`src/rtl/decode_stage_pkg.sv`:
```
// Shared decode definitions for the emulator core: opcode classes, field
// positions, register-bank bases and the decode-stage state encoding.
package emu_pkg;

   localparam int OP_HI = 11;
   localparam int OP_LO = 8;
   localparam int RS_HI = 7;
   localparam int RS_LO = 4;
   localparam int RT_HI = 3;
   localparam int RT_LO = 2;
   localparam int RD_HI = 1;
   localparam int RD_LO = 0;

   localparam int RT_BASE = 4;
   localparam int RD_BASE = 8;

   typedef enum logic [3:0] {
      OP_NOP     = 4'h0,
      OP_ALU_LO  = 4'h1,
      OP_ALU_HI  = 4'h9,
      OP_STORE   = 4'hA,
      OP_LOAD    = 4'hB,
      OP_BRANCH  = 4'hC,
      OP_HALT    = 4'hF
   } opcode_e;

   typedef enum logic {
      ST_RUN    = 1'b0,
      ST_HALTED = 1'b1
   } state_e;

   // ALU ops and LOAD are the only instructions that write the rd bank.
   function automatic logic op_writes(input logic [3:0] opcode);
      return ((opcode >= OP_ALU_LO) && (opcode <= OP_ALU_HI)) || (opcode == OP_LOAD);
   endfunction

endpackage

```
`src/rtl/decode_stage_scoreboard.sv`:
```
// In-flight write tracker for the rd bank (regs 8-11). A same-cycle
// writeback is folded into pend_eff so a stalled reader can issue at once.
module scoreboard (
   input  logic       clk,
   input  logic       rst_n,
   input  logic       set_en,
   input  logic [1:0] set_idx,
   input  logic       clr_en,
   input  logic [1:0] clr_idx,
   output logic [3:0] pend_eff
);

   logic [3:0] pending_q;
   logic [3:0] pending_d;
   logic [3:0] clr_mask;

   always_comb begin
      clr_mask = 4'b0000;
      if (clr_en) begin
         clr_mask[clr_idx] = 1'b1;
      end
   end

   assign pend_eff = pending_q & ~clr_mask;

   // Clear first so that an issue to the same index in this cycle wins.
   always_comb begin
      pending_d = pending_q & ~clr_mask;
      if (set_en) begin
         pending_d[set_idx] = 1'b1;
      end
   end

   always_ff @(posedge clk or negedge rst_n) begin
      if (!rst_n) begin
         pending_q <= 4'b0000;
      end else begin
         pending_q <= pending_d;
      end
   end

endmodule

```
`src/rtl/decode_stage.sv`:
```
// Single-entry decode stage: holds one fetched instruction, splits it into
// register-file fields, stalls rd-bank RAW/WAW hazards and stops on HALT.
module decode_stage
   import emu_pkg::*;
#(
   parameter int INSTR_W = 12,
   parameter int PC_W    = 8
) (
   input  logic               clk,
   input  logic               rst_n,
   input  logic               flush,
   input  logic               in_valid,
   output logic               in_ready,
   input  logic [INSTR_W-1:0] in_instr,
   input  logic [PC_W-1:0]    in_pc,
   output logic               out_valid,
   input  logic               out_ready,
   output logic [3:0]         out_opcode,
   output logic [3:0]         out_rs_addr,
   output logic [1:0]         out_rt_addr,
   output logic [1:0]         out_rd_addr,
   output logic               out_write,
   output logic [PC_W-1:0]    out_pc,
   input  logic               wb_valid,
   input  logic [1:0]         wb_rd,
   output logic               halted,
   output logic [15:0]        stall_cnt
);

   localparam logic S_RUN    = logic'(ST_RUN);
   localparam logic S_HALTED = logic'(ST_HALTED);

   logic               hold_valid_q, hold_valid_d;
   logic [INSTR_W-1:0] hold_instr_q, hold_instr_d;
   logic [PC_W-1:0]    hold_pc_q, hold_pc_d;
   logic               state_q, state_d;
   logic [15:0]        stall_cnt_q, stall_cnt_d;

   logic [3:0] pend_eff;
   logic       run;
   logic       raw_hazard;
   logic       waw_hazard;
   logic       hazard;
   logic       issue;
   logic       accept;
   logic       held_halt;

   assign out_opcode  = hold_instr_q[OP_HI:OP_LO];
   assign out_rs_addr = hold_instr_q[RS_HI:RS_LO];
   assign out_rt_addr = hold_instr_q[RT_HI:RT_LO];
   assign out_rd_addr = hold_instr_q[RD_HI:RD_LO];
   assign out_write   = op_writes(out_opcode);
   assign out_pc      = hold_pc_q;

   // Only rs values 8-11 map onto the tracked rd bank; 12-15 never stall.
   assign raw_hazard = (out_rs_addr[3:2] == 2'b10) && pend_eff[out_rs_addr[1:0]];
   assign waw_hazard = out_write && pend_eff[out_rd_addr];
   assign hazard     = raw_hazard || waw_hazard;

   assign run       = (state_q == S_RUN);
   assign held_halt = hold_valid_q && (out_opcode == OP_HALT);
   assign out_valid = hold_valid_q && !hazard && !flush && run;
   assign issue     = out_valid && out_ready;
   assign in_ready  = run && !flush && !held_halt && (!hold_valid_q || issue);
   assign accept    = in_valid && in_ready;
   assign halted    = (state_q == S_HALTED);
   assign stall_cnt = stall_cnt_q;

   scoreboard u_scoreboard (
      .clk      (clk),
      .rst_n    (rst_n),
      .set_en   (issue && out_write),
      .set_idx  (out_rd_addr),
      .clr_en   (wb_valid),
      .clr_idx  (wb_rd),
      .pend_eff (pend_eff)
   );

   always_comb begin
      hold_valid_d = hold_valid_q;
      hold_instr_d = hold_instr_q;
      hold_pc_d    = hold_pc_q;
      if (flush && run) begin
         hold_valid_d = 1'b0;
      end else if (accept) begin
         hold_valid_d = 1'b1;
         hold_instr_d = in_instr;
         hold_pc_d    = in_pc;
      end else if (issue) begin
         hold_valid_d = 1'b0;
      end
   end

   always_comb begin
      state_d = state_q;
      if (run && issue && (out_opcode == OP_HALT)) begin
         state_d = S_HALTED;
      end
   end

   always_comb begin
      stall_cnt_d = stall_cnt_q;
      if (hold_valid_q && hazard && run && (stall_cnt_q != 16'hFFFF)) begin
         stall_cnt_d = stall_cnt_q + 16'd1;
      end
   end

   always_ff @(posedge clk or negedge rst_n) begin
      if (!rst_n) begin
         hold_valid_q <= 1'b0;
         hold_instr_q <= '0;
         hold_pc_q    <= '0;
         state_q      <= S_RUN;
         stall_cnt_q  <= 16'd0;
      end else begin
         hold_valid_q <= hold_valid_d;
         hold_instr_q <= hold_instr_d;
         hold_pc_q    <= hold_pc_d;
         state_q      <= state_d;
         stall_cnt_q  <= stall_cnt_d;
      end
   end

endmodule

```
`config.mk`:
```
export PLATFORM = ihp-sg13g2
export DESIGN_NAME = decode_stage
export DESIGN_NICKNAME = d
export VERILOG_FILES = /design/src/rtl/decode_stage_pkg.sv /design/src/rtl/decode_stage_scoreboard.sv /design/src/rtl/decode_stage.sv
export SDC_FILE = /design/constraint.sdc
export NUM_CORES = 1
export LEC_CHECK = 0
export ABC_CLOCK_PERIOD_IN_PS = 2200
export CORE_UTILIZATION = 65
export CTS_BUF_LIST = sg13g2_buf_2 sg13g2_buf_4 sg13g2_buf_8
export DETAILED_ROUTE_END_ITERATION = 7
export DONT_BUFFER_PORTS = 1
export PLACE_DENSITY = 0.86
export SLEW_MARGIN = 20
export SYNTH_ARGS = -nofsm -noshare
export SYNTH_HDL_FRONTEND = slang
export SYNTH_SLANG_ARGS = --single-unit
```
`constraint.sdc`:
```
create_clock -name clk -period 2.2 [get_ports clk]
set_input_delay 0.11 -clock clk [delete_from_list [all_inputs] [get_ports clk]]
set_output_delay 0.11 -clock clk [all_outputs]
set_load 0.03 [all_outputs]
```
==> run summary, run 1 <==
Area delta synth->final -> 10.71%
Via/cell ratio -> 6.816
Sequential share of power -> 69.2%
Largest cells by area after synthesis -> dfrbpq_1 58%, mux2_1 12%, xnor2_1 5.3%
Total grt overflow -> 0
Critical-path cell list -> nor2b_1, nand3b_1, o21ai_1, nand2_1, a221oi_1, buf_1, nand4_1, xnor2_1
Crit path capture type -> flip-flop
Wirelength, routed -> 6636 um
Ant. Diodes -> 0
CTS sink cnt -> 42
Final Critical Period -> 1.901 ns
Max FO, Critical Path -> 8
Clock network fraction of design power -> 12.8%
Sw frac -> 30.50%
Cell Int Power -> 1.789 mW
H-Tree Depth -> 3
Hold Violations, Final -> 0
Startpoint Class -> flip-flop
Fmax -> 0.5262 GHz
Crit-path max cell delay -> 0.47 ns
Drt pass-1 iters -> 4
Cell row count -> 19
Peak supply drop -> 0.005601 V
Port Buffer Count -> 0
Max-slew violations -> 0
# hold bufs at CTS -> 3
Metal3 usage -> 12.15%
Most Crowded Layer GR -> Metal2
Die W -> 109.2 um
CTS tree -> built
Setup TNS -> 0 ns
Combinational fraction of design power -> 18.0%
Outcome -> complete, no violations
DIE AREA -> 0.01191 mm2
Yosys warnings -> 1
Hold Crit Class -> input pin to flip-flop
Layout cell share with drive strength beyond 1 -> 4.831%
Prevailing post-synth register cell -> dfrbpq_1
Starting DRT DRC Count -> 66
CP max-delay cell -> a221oi_1
# Taps -> 0
Post-cts gate resize count -> 0
CP Class -> flip-flop to flip-flop
Vias -> 1411
Initial Util -> 67.77%
Power Density -> 650.3 mW/mm2
Vias in the first global route -> 1441
Final setup skew -> 0.004632 ns
Post-synthesis cell type count -> 25
Psw -> 0.7849 mW
Final worst-path cycle share -> 86.39%
Max-fanout violation count -> 0
Metal2 usage -> 19.53%
Net Count, Synth -> 204
Critical path required time -> 2.30 ns
Synthesized area per cell -> 20.31 um2
FF+latch count, synth -> 42
Top-count cell post-synth -> dfrbpq_1
Clock Root Buffer -> buf_4
Largest net degree at the start of global routing -> 20
Metal4 usage -> 0.04019%
Cell area after synthesis -> 0.003574 mm2
MaxCap Viol Count -> 0
DRC Markers -> 0
WP data arrival -> 2.00 ns
Sequential fraction of the synthesis area -> 57.56%
DR WL/cell -> 32.06 um
Clock buffer depth -> 2
DP Wirelength -> 4831 um
Endpoints failing setup -> 0
RSZ-0062 raised after global routing -> false
Leak Pwr -> 111.5 nW
Post-CTS setup buffers -> 0
Clock Latency Late Sink -> 0.22 ns
Final nets -> 231
Slew headroom -> 77.33%
Biggest area consumer among synthesized cells -> dfrbpq_1
Post-Syn Instances -> 176
Area of the core -> 0.005274 mm2
Most instantiated cells after synthesis -> 42 x dfrbpq_1, 23 x mux2_1, 16 x nand2_1
Antenna violations before repair -> 0
CTS buffer count -> 9
Die Ht -> 109.2 um
Total GRT Usage -> 7.688%
RD Place Congestion -> 0.5568
Hold slack -> 0.01411 ns
Final ANT Viol Nets -> 0
Yosys top cell area share -> 57.56%
Worst-margin pin slew -> 0.5685 ns
Io pins -> 68
Wire length of the first global-routing pass -> 10030 um
Clock Pin Slew Worst Setup and Hold Paths -> 0.05 ns
-- through the flow --
stage                     cell area [um2]  power [mW]  instances  utilization, %  setup WS, ns
final                                3957       2.574        207           75.03        0.2995
after global routing                 3957       2.689        207           75.03        0.1680
after CTS                            3774       2.568        193           71.55        0.3257
after detailed placement             3562       2.230        175           67.53        0.3215
after global placement               3562       2.194        175           67.53        0.4117
after floorplan                      3574       2.086        176               -        0.4695
-- registers in the layout, indices dropped and copies added (netlist names) --
signal	cells
hold_valid_q	1
out_pc	8
stall_cnt	16
halted	1
hold_instr_q	12
u_scoreboard.pending_q	4
-- power by group through the flow --
stage	Sequential, mW	Combinational, mW	Clock [mW]
detailed placement	1.80	0.434	0
global placement	1.78	0.412	0
floorplan	1.72	0.368	0
CTS	1.79	0.448	0.334
global route	1.81	0.511	0.368
finish	1.78	0.463	0.329
-- path summary, 6_finish.rpt --
| kind | startpoint | to | slack (ns) | cells past startpoint |
|---|---|---|---|---|
| max in group asynchronous | rst_n | out_pc[1]$_DFFE_PN0P_ | 1.20 | 3 |
| worst min register to register | u_scoreboard.pending_q[1]$_DFF_PN0_ | u_scoreboard.pending_q[1]$_DFF_PN0_ | 0.32 | 2 |
| worst max register to register | hold_instr_q[7]$_DFFE_PN0P_ | stall_cnt[10]$_DFFE_PN0P_ | 0.30 | 8 |
| worst max-delay path | hold_instr_q[7]$_DFFE_PN0P_ | stall_cnt[10]$_DFFE_PN0P_ | 0.30 | 8 |
| min in group asynchronous | rst_n | u_scoreboard.pending_q[3]$_DFF_PN0_ | 0.44 | 1 |
| worst min-delay path | in_instr[10] | hold_instr_q[10]$_DFFE_PN0P_ | 0.01 | 1 |
-- kinds of logic after synthesis --
group / count (synthesis) / share of synthesized area (%)
AOI/OAI and AO/OA: 20 / 5.583
xor gates and xnor gates: 15 / 6.091
buffers and inverters: 11 / 2.183
DFF: 42 / 57.56
muxes: 23 / 11.68
and+or+nand+nor: 65 / 16.90
-- layer usage --
layer / wire length (um) / up-vias
Metal4: 121 / 0
Metal5: 0 / -
Metal3: 2966 / 27
Metal2: 3547 / 677
Metal1: - / 707
-- cells in the final DEF, fill, tap and decap left out, types with 2 or more instances in the layout --
cell           netlist  routed
and3_1               2       2
nor2b_1              3       3
and2_1               6       6
nand2b_1             4       4
o21ai_1             13      13
dlygate4sd3_1        0      12
nor2_1               7       7
a21oi_1              2       2
dfrbpq_1            42      42
and4_1               4       4
inv_1                4      10
a21o_1               3       3
mux2_1              23      23
nand2_1             16      16
nand4_1              7       7
buf_4                0       9
xnor2_1             13      13
buf_1                4      11
nand3b_1             2       2
xor2_1               2       2
nand3_1             11      11
-- critical path: cells and delay by family (launching register included) --
family / cells / cell delay, ns
AO/OA/AOI/OAI: 2 / 0.59
AND/OR/NAND/NOR: 4 / 0.58
buffers and inverters: 1 / 0.21
flip-flops: 1 / 0.29
XOR/XNOR: 1 / 0.11
-- area by class of cell --
| type | count | area, um2 |
|---|---|---|
| clock buffer | 9 | 130.6 |
| clock inverter | 6 | 32.66 |
| fill | 199 | 1317 |
| inverter | 4 | 21.77 |
| multi-input combinational | 123 | 1439 |
| sequential | 42 | 2058 |
| timing repair buffer | 23 | 275.8 |
No activity file was read; power rests on OpenSTA's default activity.
==> run 2: changes to the inputs <==
CORE_MARGIN = 24   (was default)
==> run summary, run 2 (same netlist as run 1, synthesis figures left out) <==
Outcome -> complete, no violations (unchanged)
Max reg flops -> 16 (unchanged)
Flop-to-flop setup slack -> 0.25 ns (was 0.30 ns)
Total grt overflow -> 0 (unchanged)
Psw -> 0.8178 mW (was 0.7849 mW)
Area delta synth->final -> 12.59% (was 10.71%)
H-Tree Depth -> 3 (unchanged)
WP data arrival -> 2.05 ns (was 2.00 ns)
Metal4 WL post-DR -> 231 um (was 121 um)
Register Area -> 0.002058 mm2 (unchanged)
Commonest non-fill, non-tap cell in the layout -> dfrbpq_1 (unchanged)
DRC Markers -> 0 (unchanged)
Clock Pin Slew Worst Setup and Hold Paths -> 0.05 ns (about the same)
CTS tree -> built (unchanged)
Layout cell share with drive strength beyond 1 -> 5.213% (was 4.831%)
Starting DRT DRC Count -> 162 (was 66)
Max-slew violations -> 0 (unchanged)
Crit path capture type -> flip-flop (unchanged)
Die Ht -> 122.2 um (was 109.2 um)
Clock network fraction of design power -> 12.8% (about the same)
Vias in the first global route -> 1405 (was 1441)
Power Density -> 648.7 mW/mm2 (was 650.3 mW/mm2)
Max FO, Critical Path -> 8 (unchanged)
CTS sink cnt -> 42 (unchanged)
Pwr Total -> 2.610 mW (was 2.574 mW)
Critical path required time -> 2.30 ns (about the same)
DIE AREA -> 0.01492 mm2 (was 0.01191 mm2)
Initial Util -> 71.07% (was 67.77%)
# Taps -> 0 (unchanged)
Worst-margin pin slew -> 0.4053 ns (was 0.5685 ns)
RR Startpoint -> hold_instr_q[0]$_DFFE_PN0P_ (was hold_instr_q[7]$_DFFE_PN0P_)
Leak Pwr -> 94.23 nW (was 111.5 nW)
Fillers -> 169 (was 199)
Setup TNS -> 0 ns (unchanged)
Final nets -> 235 (was 231)
Endpoints failing setup -> 0 (unchanged)
Worst-case reg-to-reg path depth -> 9 (was 8)
Hold Violations, Final -> 0 (unchanged)
Final setup skew -> 0.005749 ns (was 0.004632 ns)
Ant. Diodes -> 0 (unchanged)
Commonest cells after routing, fill and taps aside -> 42 x dfrbpq_1, 23 x mux2_1, 16 x nand2_1, 16 x dlygate4sd3_1 (was 42 x dfrbpq_1, 23 x mux2_1, 16 x nand2_1)
Max-fanout violation count -> 0 (unchanged)
RD Place Congestion -> 0.5585 (was 0.5568)
Post-CTS setup buffers -> 0 (unchanged)
Hold Crit Class -> input pin to flip-flop (unchanged)
Via/cell ratio -> 7.033 (was 6.816)
Clock Latency Late Sink -> 0.22 ns (about the same)
WL Metal3 -> 3373 um (was 2966 um)
DR WL/cell -> 36.48 um (was 32.06 um)
Peak supply drop -> 0.005568 V (was 0.005601 V)
RR Endpoint -> out_pc[5]$_DFFE_PN0P_ (was stall_cnt[10]$_DFFE_PN0P_)
Io pins -> 68 (unchanged)
DP Wirelength -> 5286 um (was 4831 um)
Antenna violations before repair -> 0 (unchanged)
RSZ-0062 raised after global routing -> false (unchanged)
Hold Path Sink -> out_pc[7]$_DFFE_PN0P_ (was hold_instr_q[10]$_DFFE_PN0P_)
CP Class -> flip-flop to flip-flop (unchanged)
Hold path startpoint -> in_pc[7] (was in_instr[10])
Die W -> 122.2 um (was 109.2 um)
Cell row count -> 18 (was 19)
Vias -> 1484 (was 1411)
Total GRT Usage -> 6.845% (was 7.688%)
Slew headroom -> 83.84% (was 77.33%)
Combinational fraction of design power -> 18.6% (was 18.0%)
Area of the multi-input gates -> 0.001439 mm2 (unchanged)
Drt pass-1 iters -> 4 (unchanged)
Fmax -> 0.5140 GHz (was 0.5262 GHz)
Hold slack -> 0.02048 ns (was 0.01411 ns)
Final Critical Period -> 1.945 ns (was 1.901 ns)
Wire length of the first global-routing pass -> 10590 um (was 10030 um)
Wirelength, routed -> 7698 um (was 6636 um)
Final ANT Viol Nets -> 0 (unchanged)
Clock buffer depth -> 2 (unchanged)
Placed Cells -> 175 (unchanged)
MaxCap Viol Count -> 0 (unchanged)
Clock Root Buffer -> buf_4 (unchanged)
Final worst-path cycle share -> 88.43% (was 86.39%)
CTS buffer count -> 9 (unchanged)
Worst Hold Path Cells -> 1 (unchanged)
Area of the core -> 0.005030 mm2 (was 0.005274 mm2)
Startpoint Class -> flip-flop (unchanged)
Fin cells -> 211 (was 207)
Port Buffer Count -> 0 (unchanged)
Sequential share of power -> 68.6% (was 69.2%)
Post-cts gate resize count -> 0 (unchanged)
Largest net degree at the start of global routing -> 14 (was 20)
Sw frac -> 31.33% (was 30.50%)
Metal2 Wirelength -> 4093 um (was 3547 um)
Cell Int Power -> 1.793 mW (was 1.789 mW)
run 2: cell count changes in the layout (fill, tap and decap cells not counted), sizes merged:
cell,delta
dlygate4sd3,+4
run 2: power groups by stage:
stage / combinational (mW) / clock, mW / sequential (mW)
after CTS: 0.456 / 0.332 / 1.79
final: 0.486 / 0.334 / 1.79
after detailed placement: 0.440 / 0 / 1.80
after global placement: 0.412 / 0 / 1.79
after floorplan: 0.368 / 0 / 1.72
after global routing: 0.531 / 0.363 / 1.83
run 2: routing by layer:
layer	vias to the layer above	share of wire [%]	GRT usage (%)
Metal1	716	-	-
Metal2	715	53	17.02
Metal4	0	3.0	0
Metal5	-	0	0
Metal3	53	44	11.05
run 2: cell type report:
class / instances / area share (%)
Multi-Input combinational cell: 123 / 35.75
Clock buffer: 9 / 3.246
Inverter: 4 / 0.5410
Timing Repair Buffer: 27 / 8.521
Sequential cell: 42 / 51.13
Clock inverter: 6 / 0.8115
run 2: critical path, cell delays in order (launching register included):
cell and delay [ns]:
dfrbpq_1 0.35, nor2_1 0.11, nand2_1 0.08, o21ai_1 0.08
o21ai_1 0.19, nand3_1 0.12, o21ai_1 0.19, buf_2 0.25
buf_1 0.24, mux2_1 0.23
run 2: metrics by stage:
step	instance area, um2	worst slack [ns]	utilization, %
2_1_floorplan	3574	0.4695	-
3_5_place_dp	3563	0.3098	70.85
3_3_place_gp	3563	0.4049	70.85
4_1_cts	3808	0.2944	75.72
5_1_grt	4024	0.09629	80.01
6_report	4024	0.2545	80.01
run 2: what timing repair did:
action,in CTS,in global routing
hold buffers,5,11
setup endpoints to repair,0,0
hold endpoints to repair,6,11
run 2: how the worst max path moves through the flow:
| stage | from | end | slack [ns] | cells after the start |
|---|---|---|---|---|
| final | hold_instr_q[0]$_DFFE_PN0P_ | out_pc[5]$_DFFE_PN0P_ | 0.25 | 9 |
| after global routing | hold_instr_q[7]$_DFFE_PN0P_ | stall_cnt[1]$_DFFE_PN0P_ | 0.1 | 9 |
| after CTS | hold_instr_q[7]$_DFFE_PN0P_ | stall_cnt[6]$_DFFE_PN0P_ | 0.29 | 8 |
| after detailed placement | hold_instr_q[7]$_DFFE_PN0P_ | stall_cnt[6]$_DFFE_PN0P_ | 0.31 | 8 |
| after global placement | hold_instr_q[7]$_DFFE_PN0P_ | stall_cnt[1]$_DFFE_PN0P_ | 0.40 | 9 |
| after floorplan | hold_instr_q[9]$_DFFE_PN0P_ | stall_cnt[3]$_DFFE_PN0P_ | 0.47 | 8 |
